File: src/rtl/ram_bus_pkg.sv
// Shared definitions for the RAM bus samplers: bus-vector layout and the
// capture FSM state encoding.
package ram_bus_pkg;

    localparam int CTRL_W     = 5;
    localparam int BIT_ALATCH = 0;
    localparam int BIT_WRITE  = 1;
    localparam int BIT_READ   = 2;
    localparam int BIT_LB     = 3;
    localparam int BIT_UB     = 4;

    // Bus vector is {addr, data, ub, lb, read, write, addr_latch}, LSB last.
    function automatic int bus_w(input int aw, input int dw);
        return aw + dw + CTRL_W;
    endfunction

    function automatic int addr_lsb(input int dw);
        return CTRL_W + dw;
    endfunction

    typedef enum logic [1:0] {
        IDLE   = 2'd0,
        SAMPLE = 2'd1,
        OUTPUT = 2'd2
    } cap_state_t;

endpackage

File: src/rtl/mdetect_n_arr.sv
// Bit-wise majority vote over NSAMP snapshots, plus a per-bit flag that is
// set when every snapshot agreed on that bit.
module mdetect_n_arr #(
    parameter int W     = 8,
    parameter int NSAMP = 3
) (
    input  logic [NSAMP-1:0][W-1:0] snap,
    output logic [W-1:0]            vote,
    output logic [W-1:0]            unanimous
);

    localparam int CW = $clog2(NSAMP + 1);

    for (genvar b = 0; b < W; b++) begin : g_bit
        logic [CW-1:0] ones;

        always_comb begin
            ones = '0;
            for (int k = 0; k < NSAMP; k++)
                ones = ones + CW'(snap[k][b]);
        end

        assign vote[b]      = (ones > CW'(NSAMP / 2));
        assign unanimous[b] = (ones == '0) || (ones == CW'(NSAMP));
    end

endmodule

File: src/rtl/ram_sampler_n.sv
// PSRAM bus front end: synchronises the raw bus, qualifies ram_clk edges over a
// stability window and emits a majority-voted snapshot set with a strobe.
module ram_sampler_n
    import ram_bus_pkg::*;
#(
    parameter int ADDR_W     = 23,
    parameter int DATA_W     = 16,
    parameter int NSAMP      = 3,
    parameter int SPACING    = 2,
    parameter int MIN_STABLE = 2
) (
    input  logic              mclk,
    input  logic              reset,
    input  logic              enable,
    input  logic              edge_sel,
    input  logic [ADDR_W-1:0] ram_a,
    input  logic [DATA_W-1:0] ram_d,
    input  logic              ram_oe,
    input  logic              ram_we,
    input  logic              ram_ce1,
    input  logic              ram_ub,
    input  logic              ram_lb,
    input  logic              ram_adv,
    input  logic              ram_ce2,
    input  logic              ram_clk,
    output logic [ADDR_W-1:0] filter_a,
    output logic [DATA_W-1:0] filter_d,
    output logic [1:0]        filter_ublb,
    output logic              filter_read,
    output logic              filter_write,
    output logic              filter_addr_latch,
    output logic              filter_strobe,
    output logic              filter_glitch,
    output logic              overrun
);

    localparam int W     = bus_w(ADDR_W, DATA_W);
    localparam int A_LSB = addr_lsb(DATA_W);
    localparam int HIST  = 2 * MIN_STABLE;
    localparam int DEPTH = 2 + HIST;
    localparam int KW    = (NSAMP > 1) ? $clog2(NSAMP) : 1;
    localparam int SW    = (SPACING > 1) ? $clog2(SPACING) : 1;

    logic         chip_en;
    logic [W-1:0] bus_raw;

    assign chip_en = !ram_ce1 && ram_ce2;
    assign bus_raw = {ram_a, ram_d, !ram_ub, !ram_lb,
                      !ram_oe && chip_en, !ram_we && chip_en, !ram_adv && chip_en};

    // Bus pipe is as deep as sync + history so a snapshot lines up with the
    // oldest clock sample the edge decision was based on.
    logic [1:0]               clk_sync;
    logic [HIST-1:0]          hist;
    logic [DEPTH-1:0][W-1:0]  bus_pipe;
    logic [W-1:0]             bus_dly;

    always_ff @(posedge mclk or posedge reset) begin
        if (reset) begin
            clk_sync <= '0;
            hist     <= '0;
            bus_pipe <= '0;
        end else begin
            clk_sync <= {clk_sync[0], ram_clk};
            hist     <= {hist[HIST-2:0], clk_sync[1]};
            bus_pipe <= {bus_pipe[DEPTH-2:0], bus_raw};
        end
    end

    assign bus_dly = bus_pipe[DEPTH-1];

    logic [MIN_STABLE-1:0] new_lvl, old_lvl;
    logic                  rise, fall, qual;

    assign new_lvl = hist[MIN_STABLE-1:0];
    assign old_lvl = hist[HIST-1:MIN_STABLE];
    assign rise    = (&new_lvl) && !(|old_lvl);
    assign fall    = !(|new_lvl) && (&old_lvl);
    assign qual    = edge_sel ? fall : rise;

    cap_state_t  state, state_nx;
    logic [KW-1:0] k, k_nx;
    logic [SW-1:0] sp, sp_nx;
    logic          latch, finish;

    always_comb begin
        state_nx = state;
        k_nx     = k;
        sp_nx    = sp;
        latch    = 1'b0;
        finish   = 1'b0;
        overrun  = 1'b0;
        if (!enable) begin
            state_nx = IDLE;
        end else begin
            case (state)
                IDLE, OUTPUT: begin
                    if (qual) begin
                        state_nx = SAMPLE;
                        k_nx     = '0;
                        sp_nx    = '0;
                    end else begin
                        state_nx = IDLE;
                    end
                end
                SAMPLE: begin
                    overrun = qual;
                    if (sp == '0) begin
                        latch = 1'b1;
                        if (k == KW'(NSAMP - 1)) begin
                            finish   = 1'b1;
                            state_nx = OUTPUT;
                        end else begin
                            k_nx  = k + 1'b1;
                            sp_nx = SW'(SPACING - 1);
                        end
                    end else begin
                        sp_nx = sp - 1'b1;
                    end
                end
                default: state_nx = IDLE;
            endcase
        end
    end

    // The final snapshot bypasses its register so the strobe lands in the
    // OUTPUT cycle itself.
    logic [NSAMP-1:0][W-1:0] snap, vote_in;
    logic [W-1:0]            vote, unanimous;

    always_comb begin
        vote_in = snap;
        if (latch)
            vote_in[k] = bus_dly;
    end

    mdetect_n_arr #(.W(W), .NSAMP(NSAMP)) u_vote (
        .snap      (vote_in),
        .vote      (vote),
        .unanimous (unanimous)
    );

    always_ff @(posedge mclk or posedge reset) begin
        if (reset) begin
            state             <= IDLE;
            k                 <= '0;
            sp                <= '0;
            snap              <= '0;
            filter_a          <= '0;
            filter_d          <= '0;
            filter_ublb       <= '0;
            filter_read       <= 1'b0;
            filter_write      <= 1'b0;
            filter_addr_latch <= 1'b0;
            filter_strobe     <= 1'b0;
            filter_glitch     <= 1'b0;
        end else begin
            state         <= state_nx;
            k             <= k_nx;
            sp            <= sp_nx;
            filter_strobe <= finish;
            if (latch)
                snap[k] <= bus_dly;
            if (finish) begin
                filter_a          <= vote[A_LSB +: ADDR_W];
                filter_d          <= vote[CTRL_W +: DATA_W];
                filter_ublb       <= {vote[BIT_UB], vote[BIT_LB]};
                filter_read       <= vote[BIT_READ];
                filter_write      <= vote[BIT_WRITE];
                filter_addr_latch <= vote[BIT_ALATCH];
                filter_glitch     <= !(&unanimous);
            end
        end
    end

endmodule
File: config.mk
export PLATFORM = ihp-sg13g2
export DESIGN_NAME = ram_sampler_n
export DESIGN_NICKNAME = d
export VERILOG_FILES = /design/src/rtl/ram_bus_pkg.sv /design/src/rtl/mdetect_n_arr.sv /design/src/rtl/ram_sampler_n.sv
export SDC_FILE = /design/constraint.sdc
export NUM_CORES = 1
export LEC_CHECK = 0
export BUFFER_PORTS_ARGS = -buffer_cell sg13g2_buf_2
export CAP_MARGIN = 10
export CORE_MARGIN = 22
export CORE_UTILIZATION = 48
export DETAILED_ROUTE_END_ITERATION = 10
export PLACE_DENSITY = 0.69
export SETUP_SLACK_MARGIN = 0.5
export SLEW_MARGIN = 25
export SYNTH_ARGS = -nofsm -noshare
export SYNTH_HDL_FRONTEND = slang
export SYNTH_SLANG_ARGS = --single-unit
File: constraint.sdc
create_clock -name mclk -period 17.5 [get_ports mclk]
set_input_delay 3.5 -clock mclk [delete_from_list [all_inputs] [get_ports mclk]]
set_output_delay 3.5 -clock mclk [all_outputs]
set_load 0.02 [all_outputs]
## Yosys cells after proc, flatten, opt, wreduce, memory -nomap -nowiden

Index checks and enable logic that the tools add are counted.

- Flip-flop bits (word level): 453
- Input port bits: 51
- Output and inout port bits: 47

- Reductions and logical operators: 115
- Equality and inequality tests: 52
- $lt $le $gt $ge: 46
- Add/sub/neg operators: 90
- Multiplexer cells: 27

Operators by type and width:

| cell | number |
|---|---|
| 132-bit bitwise mux | 1 |
| 132-bit 2-to-1 mux | 1 |
| 2-bit == test (second input constant) | 46 |
| 2-bit zero test | 45 |
| 1-bit by 1-bit adder with 2-bit output | 44 |
| 2-bit by 1-bit adder with 2-bit output | 44 |
| 44-bit demux with 2-bit select | 1 |
| 2-bit by 1-bit greater-than comparator with 1-bit output (second input constant) | 44 |
| 1-bit logical OR | 44 |
| 44-bit 2-to-1 mux | 1 |
| 44-bit AND reduction | 1 |
| 1-bit 2-to-1 mux | 14 |
| 2-bit 2-to-1 mux | 6 |
| 1-bit zero test | 9 |
| 2-bit case mux with 2 select lines | 2 |
| 1-bit logical AND | 7 |
| 2-bit != test (second input constant) | 3 |
| 3-bit != test (second input constant) | 2 |
| 2-bit AND reduction | 3 |
| 2-bit OR reduction | 3 |
| 5-bit AND reduction | 1 |
| 2-bit by 3-bit < comparator with 1-bit output (second input constant) | 1 |
| 3-bit AND reduction | 1 |
| 2-bit by 1-bit adder with 2-bit output (second input constant) | 1 |
| 5 further kinds | 5 |

## Depth between registers and ports, before layout

Gate-level depths: netlist of run 1.

- Depth in word-level cells: 12
- Mapped depth: 13
- Depth with buffers taken out: 9

## Modules after synthesis

Synthesis of run 1 repeated with hierarchy kept, for this count alone.

- Cell total of the unflattened synthesis: 937
- Area, all modules: 29162.9 µm²

By module, submodules not included:

| module | area an instance (µm²) | times used | seq. area each (µm²) | cells each |
|---|---|---|---|---|
| ram_sampler_n | 27007.3 | 1 | 22191.9 | 717 |
| mdetect_n_arr | 2155.5 | 1 | 0.0 | 220 |

## Worst setup path after synthesis of run 1

No wires, ideal clock.

- Path kind: input to output
- Start: in edge_sel
- End: out overrun
- Stages on the path: 3
- Buffers on the path: 0
- Arrival: 3.933 ns
- Path slack: 10.067 ns
- Cell sequence: nor4_1 o21ai_1 nor2_1

- Word-level cells in the longest chain between the ends: 3

RTL lines:

| item | RTL line | text |
|---|---|---|
| start: declaration | ram_sampler_n.sv:15 | `input logic edge_sel,` |
| 1-bit 2-to-1 mux | ram_sampler_n.sv:79 | `assign qual = edge_sel ? fall : rise;` |
| 1-bit 2-to-1 mux | ram_sampler_n.sv:96 | `case (state)` |
| 1-bit 2-to-1 mux | ram_sampler_n.sv:93 | `if (!enable) begin` |
| end: declaration | ram_sampler_n.sv:34 | `output logic overrun` |

No other way between the ends.

## Worst setup path after layout of run 1

Ends and elaborated chain as after synthesis.

==> results of run 1 <==
where the power goes:
group	switching, mW	internal [mW]
clock network	0.300	0.671
registers	0.0256	1.53
logic	0.117	0.0871
logic make-up after synthesis:
kind of cell | after synthesis | share of synthesized area
buffers and inverters | 157 | 0.0428
AOI/OAI and AO/OA | 168 | 0.0595
and+or+nand+nor | 204 | 0.0622
DFF | 453 | 0.754
muxes | 132 | 0.0815
metal layers:
metal	vias up	routed length (um)
Metal5	-	0
Metal4	0	542
Metal3	82	17200
Metal2	3821	22100
Metal1	4607	-
through the flow:
step | cell area, um^2 | power, mW | setup WS, ns | std cells | hold WS [ns]
floorplan | 29400 | 1.76 | 6.18 | 1114 | 0.184
global placement | 30400 | 1.76 | 9.93 | 1271 | 0.184
detailed placement | 30400 | 1.77 | 9.92 | 1271 | 0.184
CTS | 34100 | 2.75 | 9.92 | 1353 | 0.184
global route | 34100 | 2.81 | 9.85 | 1353 | 0.183
finish | 34100 | 2.74 | 9.91 | 1353 | 0.187
cell usage after synthesis, drive strengths merged (11+ instances only):
cell    number
mux2       132
nor4        11
a21oi       62
a22oi       17
nand2       21
o21ai       36
nand4       12
buf         52
dfrbpq     453
nor3        48
a21o        50
nor2        60
inv        105
nand3       13
critical path: stages:
cell,delay (ns)
buf_2,0.06
nor4_1,0.16
o21ai_1,0.17
nor2_1,0.08
buf_2,0.12
cell usage in the layout, fill, tap and decap left out, drive strengths merged, types with 5 or more instances in the layout:
| cell | Yosys | layout |
|---|---|---|
| nand2b | 7 | 7 |
| nor3 | 48 | 48 |
| nor2b | 5 | 5 |
| o21ai | 36 | 36 |
| a22oi | 17 | 17 |
| mux2 | 132 | 132 |
| dfrbpq | 453 | 453 |
| inv | 105 | 105 |
| nor2 | 60 | 60 |
| or3 | 9 | 9 |
| buf | 52 | 291 |
| and2 | 5 | 5 |
| a21oi | 62 | 62 |
| nand3 | 13 | 13 |
| or2 | 7 | 7 |
| nor4 | 11 | 11 |
| nand4 | 12 | 12 |
| a21o | 50 | 50 |
| nand2 | 21 | 21 |
area by class of cell:
class                      instances  area [um^2]
timing repair buffer             209         1690
fill                            2936        26600
sequential                       453        22200
multi-input combinational        504         5980
inverter                         105          579
clock buffer                      82         3680
worst paths after layout:
path | start | endpoint | cells past startpoint
max in group asynchronous | reset | bus_pipe[31] | 10
setup reg to reg | k[1] | filter_glitch | 11
hold reg to reg | bus_pipe[166] | bus_pipe[210] | 0
hold / removal | bus_pipe[166] | bus_pipe[210] | 0
min in group asynchronous | reset | bus_pipe[13] | 2
setup / recovery | edge_sel | overrun | 5
state kept, by name, summed over array words and instances, names as in the netlist:
| name | cells |
|---|---|
| clk_sync | 2 |
| bus_dly | 44 |
| filter_ublb | 2 |
| filter_d | 16 |
| filter_read | 1 |
| filter_addr_latch | 1 |
| filter_a | 23 |
| filter_strobe | 1 |
| snap | 132 |
| state | 2 |
| bus_pipe | 220 |
| k | 2 |
| hist | 4 |
| filter_glitch | 1 |
| sp | 1 |
| filter_write | 1 |
==> summary.txt, run 1 <==
Outcome
  – Outcome: finished with violations
  – Failing checks: max-fanout violations

Floorplan
  – Die outline width: 292 um
  – Core area: 60700 um^2
  – Tapcell Cnt: 0
  – Starting density of the core: 0.485
  – Die Y: 292 um
  – Num ports: 98
  – Area of the die: 85100 um^2
  – Row cnt: 65

Synth
  – Mean Syn Cell Area: 26.4 um^2
  – Cell count after synthesis: 1114
  – Post-Syn Area: 29400 um^2
  – Yosys warns: 1
  – Seq cells post-synth: 453
  – Syn nets: 1165
  – Synth Flop Type: dfrbpq_1
  – Yosys cell types: 32
  – Sequential fraction of the synthesis area: 0.754
  – Top-area cell type share of the netlist area: 0.754
  – Area contributors post-synth: dfrbpq_1, mux2_1, a21o_1, a21oi_1, inv_1
  – Post-synth top area cell: dfrbpq_1

Critical path
  – Worst Path Class, Setup: in2out
  – CP arrival: 4.09 ns
  – R2R setup slack: 14.75 ns
  – Crit. End Element: output pin
  – Startpoint Class: input port
  – Crit Path Max Fanout: 4
  – Critical path required time: 14.00 ns

Layout
  – Final core occ: 0.562
  – Share of cells above drive strength 1: 0.138
  – Ant. Diodes: 0
  – Area added between synthesis and finish: 15.9%
  – Nets: 1398

Detailed routing
  – Via/cell ratio: 6.29
  – Total number of vias: 8510
  – DR iter-0 viols: 427
  – DRC viols: 0
  – Detailed Routing Iterations Pass 1: 4
  – DR WL/cell: 29.5 um
  – Post-DRT Antenna Nets: 0
  – Final wirelength: 39.9 mm

Placed design
  – Placer Congestion: 0.500
  – IO Port Bufs: 97
  – HPWL Detailed: 28.2 mm

Power
  – Power per cell area: 80.2 nW/um^2
  – Static leakage: 1950 nW
  – Peak VDD IR: 0.000954 V

Global routing
  – Metal4 Resource Use GR: 0
  – Remaining Overflow, GRT: 0
  – Grt Metal2 use: 0.157
  – Metal3 usage: 0.0980
  – Antenna violations before repair: 0
  – First-pass GRT wire length: 63.3 mm
  – Total track usage: 0.0623
  – Vias in the first global route: 9191
  – Most used routing layer: Metal2
  – Largest net degree at the start of global routing: 17

Clock tree
  – Max Root-Sink Buffers: 3
  – Worst-Skew Late Latency: 0.40 ns
  – CTS root buffer: buf_8
  – Hold Buf Count CTS: 0
  – Num CTS Buffers: 74
  – TritonCTS clock tree: done
  – Clock tree sinks: 453
  – H-tree depth: 4
  – Clk pin slew, worst setup/hold paths: 0.02 ns
  – CTS resizes: 0
  – Setup bufs post-CTS: 0

Timing
  – Unrepaired setup endpoints after global routing: false
  – Slew headroom: 0.726
  – Fin crit share: 0.434
  – FMAX: 0.132 GHz
  – Final setup TNS: 0 ns
  – Max-fanout violation count: 1
  – Slew @ Worst Pin: 0.687 ns
  – Fin Clk Skew: 0.0172 ns
  – Slew Viols, Final: 0
  – Final Hold Vio Count: 0
  – Setup Viol. Count Final: 0
  – Final min period: 7.59 ns

Job
  – MaxCap Viol Count: 0

Hold path
  – Hold Crit Class: reg2reg
No activity file was read; power rests on OpenSTA's default activity.
==> run 2: changes to the inputs <==
- PLACE_DENSITY: 0.69 -> 0.72
- clock period: 17.5 -> 6.8 ns (I/O delays scaled with it)
==> summary.txt, run 2 (synthesis results as in run 1) <==
Outcome
  – Failing checks: max-fanout violations
  – Outcome: finished with violations

Timing
  – Final Hold Vio Count: 0 (unchanged)
  – Min Hold Slack: 0.188 ns (+0.00112 ns)
  – Slew Viols, Final: 0 (unchanged)
  – Slew @ Worst Pin: 0.416 ns (-0.271 ns)
  – FMAX: 0.286 GHz
  – Slew headroom: 0.834 (+0.108)
  – Setup Viol. Count Final: 0 (unchanged)
  – Final min period: 3.50 ns
  – Unrepaired setup endpoints after global routing: false
  – Fin crit share: 0.515
  – Max-fanout violation count: 1 (unchanged)
  – Final setup TNS: 0 ns (unchanged)
  – Fin Clk Skew: 0.00735 ns (-0.00988 ns)

Power
  – Peak VDD IR: 0.00187 V (+96%)
  – Power per cell area: 207 nW/um^2 (+160%)
  – Flop pwr share: 0.569 (about the same)
  – Clock share of power: 0.355 (about the same)
  – Design Power: 7.05 mW (+160%)
  – Static leakage: 1940 nW (-0.19%)
  – Sw Ratio: 0.163 (+0.00163)
  – Psw: 1.15 mW (+160%)
  – Comb power frac: 0.076 (about the same)
  – P_int: 5.90 mW (+160%)

Detailed routing
  – Via/cell ratio: 6.42 (+2.1%)
  – DR iter-0 viols: 444 (+4.0%)
  – WL Metal3: 17.9 mm (+3.6%)
  – DR WL/cell: 30.5 um (+3.7%)
  – Post-route Metal2 wirelength: 23.0 mm (+4.0%)
  – Detailed Routing Iterations Pass 1: 4 (unchanged)
  – Post-DRT Antenna Nets: 0 (unchanged)
  – Final wirelength: 41.4 mm (+3.8%)
  – DRC viols: 0 (unchanged)
  – Metal4 wire length: 548 um (+1.1%)
  – Total number of vias: 8699 (+2.2%)

Clock tree
  – TritonCTS clock tree: done
  – Num CTS Buffers: 74 (unchanged)
  – Hold Buf Count CTS: 0 (unchanged)
  – Worst-Skew Late Latency: 0.39 ns (about the same)
  – H-tree depth: 4 (unchanged)
  – Setup bufs post-CTS: 0 (unchanged)
  – CTS resizes: 0 (unchanged)
  – Clock tree sinks: 453 (unchanged)
  – CTS root buffer: buf_8
  – Clk pin slew, worst setup/hold paths: 0.02 ns (about the same)
  – Max Root-Sink Buffers: 3 (unchanged)

Critical path
  – Crit-path cells: buf_2 > nor2b_2 > nand3_1 > buf_1 > buf_1 > buf_1 > buf_1 > buf_1 > mux2_1 > or3_1 > a22oi_1 > nand4_1 > nor4_1 > a22oi_1
  – Critical path required time: 7.06 ns (-6.94 ns)
  – Startpoint Class: input port
  – CP arrival: 3.76 ns (-0.33 ns)
  – Max stage delay cell, worst path: nand3_1
  – Crit path largest cell delay: 0.35 ns (+0.18 ns)
  – Crit. End Element: flip-flop
  – Most used cell, CP: buf_1
  – Crit Path Max Fanout: 8 (+4)
  – Worst Path Class, Setup: in2reg
  – R2R setup slack: 4.10 ns (-10.65 ns)

Global routing
  – Remaining Overflow, GRT: 0 (unchanged)
  – Total track usage: 0.0644 (+0.00215)
  – First-pass GRT wire length: 64.9 mm (+2.5%)
  – Vias in the first global route: 9337 (+1.6%)
  – Largest net degree at the start of global routing: 17 (unchanged)
  – Antenna violations before repair: 0 (unchanged)

Layout
  – Ant. Diodes: 0 (unchanged)
  – Max reg flops: 220 (unchanged)
  – Nets: 1400 (+0.14%)
  – Area of the multi-input gates: 5980 um^2 (unchanged)
  – Leading cell type in the layout, fill and taps excluded: dfrbpq_1
  – Top reg by flops: bus_pipe
  – Area added between synthesis and finish: 16.0% (about the same)
  – Share of cells above drive strength 1: 0.139 (+0.000534)
  – Reg area: 22200 um^2 (unchanged)
  – Most frequent cells in the layout: dfrbpq_1, mux2_1, buf_1
  – Fillers: 2954 (+0.61%)

Floorplan
  – Die Y: 292 um (unchanged)
  – Area of the die: 85100 um^2 (unchanged)
  – Die outline width: 292 um (unchanged)
  – Num ports: 98 (unchanged)
  – Core area: 60700 um^2 (unchanged)
  – Row cnt: 65 (unchanged)
  – Tapcell Cnt: 0 (unchanged)
  – Starting density of the core: 0.485 (unchanged)

Job
  – MaxCap Viol Count: 0 (unchanged)

Placed design
  – HPWL Detailed: 29.6 mm (+4.9%)
  – IO Port Bufs: 97 (unchanged)
  – Placer Congestion: 0.493 (-1.4%)

Hold path
  – Hold Crit Class: reg2reg
==> run 2: changes by cell type in the layout (fill, tap and decap cells not counted), sizes merged <==
cell  before  now
buf      291  293
==> run 2: final cells by class <==
type                            instances  area share
Multi-Input combinational cell        504       0.175
Clock buffer                           82       0.108
Inverter                              105      0.0170
Timing Repair Buffer                  211      0.0500
Sequential cell                       453       0.650
==> run 2: final timing paths <==
check                           endpoint  depth (start not counted)          from
max                        filter_glitch                         14        enable
min                        bus_pipe[123]                          0  bus_pipe[79]
max reg2reg                filter_glitch                         13      state[0]
min reg2reg                bus_pipe[123]                          0  bus_pipe[79]
max in group asynchronous   bus_pipe[67]                          9         reset
min in group asynchronous   bus_pipe[77]                          3         reset
==> run 2: metrics by stage <==
stage,utilization,cells,instance area (um^2),setup WS [ns]
after floorplan,-,1114,29400,1.40
after global placement,0.502,1273,30500,3.07
after detailed placement,0.502,1273,30500,3.02
after CTS,0.562,1355,34100,3.35
after global routing,0.562,1355,34100,3.16
final,0.562,1355,34100,3.30
==> run 2: worst max-delay path, delay by kind of cell <==
family | cells | cell delay, ns
simple gates | 5 | 1.03
mux | 1 | 0.17
buf+inv | 6 | 0.97
compound gates | 2 | 0.21
==> run 2: per-layer routing <==
| layer | up-vias | global-route usage | part of all wire |
|---|---|---|---|
| Metal3 | 82 | 0.101 | 0.43 |
| Metal4 | 0 | 0.00269 | 0.013 |
| Metal2 | 3991 | 0.161 | 0.56 |
| Metal1 | 4626 | - | - |
| Metal5 | - | 0 | 0 |
==> run 2: power groups by stage <==
stage / clock [mW] / sequential, mW / combinational [mW]
2_1_floorplan: 0 / 4.08 / 0.379
4_1_cts: 2.53 / 4.01 / 0.537
6_report: 2.50 / 4.01 / 0.534
3_5_place_dp: 0 / 4.04 / 0.529
5_1_grt: 2.62 / 4.03 / 0.592
3_3_place_gp: 0 / 4.03 / 0.513
==> run 3: changes to the inputs <==
- clock period: 6.8 -> 2.99 ns (I/O delays scaled with it)
==> summary.txt, run 3 (synthesis results as in run 1) <==
Detailed routing
  – Detailed Routing Iterations Pass 1: 4 (unchanged)
  – Total number of vias: 8639 (-0.69%)
  – WL Metal3: 17.4 mm (-2.5%)
  – Metal4 wire length: 395 um (-28%)
  – Via/cell ratio: 6.32 (-1.5%)
  – DR WL/cell: 30.3 um (-0.70%)
  – Post-DRT Antenna Nets: 0 (unchanged)
  – DR iter-0 viols: 356 (-20%)
  – DRC viols: 0 (unchanged)
  – Final wirelength: 41.4 mm (+0.10%)
  – Post-route Metal2 wirelength: 23.6 mm (+2.8%)

Layout
  – Share of cells above drive strength 1: 0.150 (+0.0113)
  – Max reg flops: 220 (unchanged)
  – Ant. Diodes: 0 (unchanged)
  – Area added between synthesis and finish: 16.4%
  – Top reg by flops: bus_pipe
  – Most frequent cells in the layout: dfrbpq_1, mux2_1, buf_2
  – Leading cell type in the layout, fill and taps excluded: dfrbpq_1
  – Nets: 1411 (+0.79%)

Floorplan
  – Core area: 60700 um^2 (unchanged)
  – Starting density of the core: 0.485 (unchanged)
  – Area of the die: 85100 um^2 (unchanged)
  – Num ports: 98 (unchanged)
  – Die outline width: 292 um (unchanged)
  – Die Y: 292 um (unchanged)
  – Tapcell Cnt: 0 (unchanged)
  – Row cnt: 65 (unchanged)

Placed design
  – HPWL Detailed: 29.3 mm (-0.85%)
  – Place WS: 0.325 ns (-2.70 ns)
  – IO Port Bufs: 97 (unchanged)
  – Placer Congestion: 0.489 (-0.81%)

Critical path
  – Max stage delay cell, worst path: nand3_1
  – Crit-path cells: buf_2 > nor2b_2 > nand3_1 > buf_1 > buf_1 > mux2_1 > or3_1 > a22oi_1 > nand4_1 > nor4_1 > a22oi_1
  – CP Buf/Inv Count: 3 (-3)
  – Crit Path Max Fanout: 8 (unchanged)
  – CP top delay family: simple AND/OR/NAND/NOR gates
  – Crit. End Element: flip-flop
  – Startpoint Class: input port
  – Critical path required time: 3.24 ns (-3.82 ns)
  – CP arrival: 2.56 ns (-1.20 ns)
  – Crit path largest cell delay: 0.32 ns (-0.03 ns)
  – Worst Path Class, Setup: in2reg

Clock tree
  – Worst-Skew Late Latency: 0.39 ns (about the same)
  – CTS root buffer: buf_8
  – Clk pin slew, worst setup/hold paths: 0.03 ns (about the same)
  – H-tree depth: 4 (unchanged)
  – TritonCTS clock tree: done
  – Setup bufs post-CTS: 0 (unchanged)
  – Num CTS Buffers: 74 (unchanged)
  – Max Root-Sink Buffers: 3 (unchanged)
  – Hold Buf Count CTS: 0 (unchanged)
  – Clock tree sinks: 453 (unchanged)

Timing
  – Setup Viol. Count Final: 0 (unchanged)
  – Unrepaired setup endpoints after global routing: false
  – Slew headroom: 0.795 (-0.0388)
  – Final setup TNS: 0 ns (unchanged)
  – Max-fanout violation count: 1 (unchanged)
  – Slew @ Worst Pin: 0.513 ns (+0.0972 ns)
  – Fin crit share: 0.773
  – Slew Viols, Final: 0 (unchanged)
  – Final Hold Vio Count: 0 (unchanged)
  – Fin Clk Skew: 0.00901 ns (+0.00167 ns)
  – Final min period: 2.31 ns
  – Final worst slack: 0.679 ns (-2.62 ns)
  – FMAX: 0.433 GHz

Global routing
  – Vias in the first global route: 9389 (+0.56%)
  – Antenna violations before repair: 0 (unchanged)
  – Largest net degree at the start of global routing: 17 (unchanged)
  – Total track usage: 0.0648 (+0.000324)
  – Remaining Overflow, GRT: 0 (unchanged)
  – First-pass GRT wire length: 65.2 mm (+0.51%)

Power
  – Static leakage: 1950 nW (+0.25%)
  – Peak VDD IR: 0.00735 V (+290%)
  – Power per cell area: 468 nW/um^2 (+130%)

Outcome
  – Outcome: finished with violations
  – Failing checks: max-fanout violations

Hold path
  – Hold Crit Class: reg2reg

Job
  – MaxCap Viol Count: 0 (unchanged)
-- run 3: final cells by class --
| class | instances | area [um^2] |
|---|---|---|
| sequential | 453 | 22200 |
| clock buffer | 82 | 3680 |
| multi-input combinational | 504 | 5980 |
| timing repair buffer | 222 | 1830 |
| inverter | 105 | 591 |
| fill | 2876 | 26500 |
-- run 3: layer usage --
| metal | share of wire | track usage | vias to the layer above |
|---|---|---|---|
| Metal4 | 0.0095 | 0.0000507 | 0 |
| Metal2 | 0.57 | 0.168 | 3909 |
| Metal3 | 0.42 | 0.0986 | 91 |
| Metal5 | 0 | 0 | - |
| Metal1 | - | - | 4639 |
-- run 3: timing repair --
item | in CTS | in global routing
setup endpoints to repair | 0 | 1
endpoints found under the hold margin | 0 | 0
gates resized for setup | 0 | 1
-- run 3: report_power, final --
part | switching (mW) | internal, mW | total (mW)
sequential | 0.156 | 8.97 | 9.13
combinational | 0.697 | 0.513 | 1.21
clock | 1.77 | 3.93 | 5.71
-- run 3: worst reg2reg max path: cells and delay by family, from the launching register on --
kind / cells / stage delay, ns
buf+inv: 2 / 0.44
simple gates: 5 / 1.05
flops: 1 / 0.25
compound gates: 2 / 0.23
mux: 1 / 0.19
-- run 3: final timing paths --
path / startpoint / end / slack (ns) / cells after the start
setup / recovery: enable / filter_glitch / 0.68 / 11
hold / removal: bus_pipe[132] / bus_pipe[176] / 0.19 / 0
setup reg to reg: state[0] / filter_glitch / 0.70 / 10
hold reg to reg: bus_pipe[132] / bus_pipe[176] / 0.19 / 0
max in group asynchronous: reset / bus_dly[24] / 1.66 / 6
min in group asynchronous: reset / bus_pipe[35] / 0.56 / 3
-- run 3: stage by stage --
stage | power, mW | std cells | util | instance area (um^2) | hold WS (ns)
6_report | 16.0 | 1366 | 0.564 | 34300 | 0.186
5_1_grt | 16.5 | 1366 | 0.564 | 34300 | 0.180
4_1_cts | 16.1 | 1366 | 0.564 | 34300 | 0.183
3_5_place_dp | 10.4 | 1284 | 0.504 | 30600 | 0.184
3_3_place_gp | 10.3 | 1284 | 0.504 | 30600 | 0.184
2_1_floorplan | 10.1 | 1114 | - | 29400 | 0.184
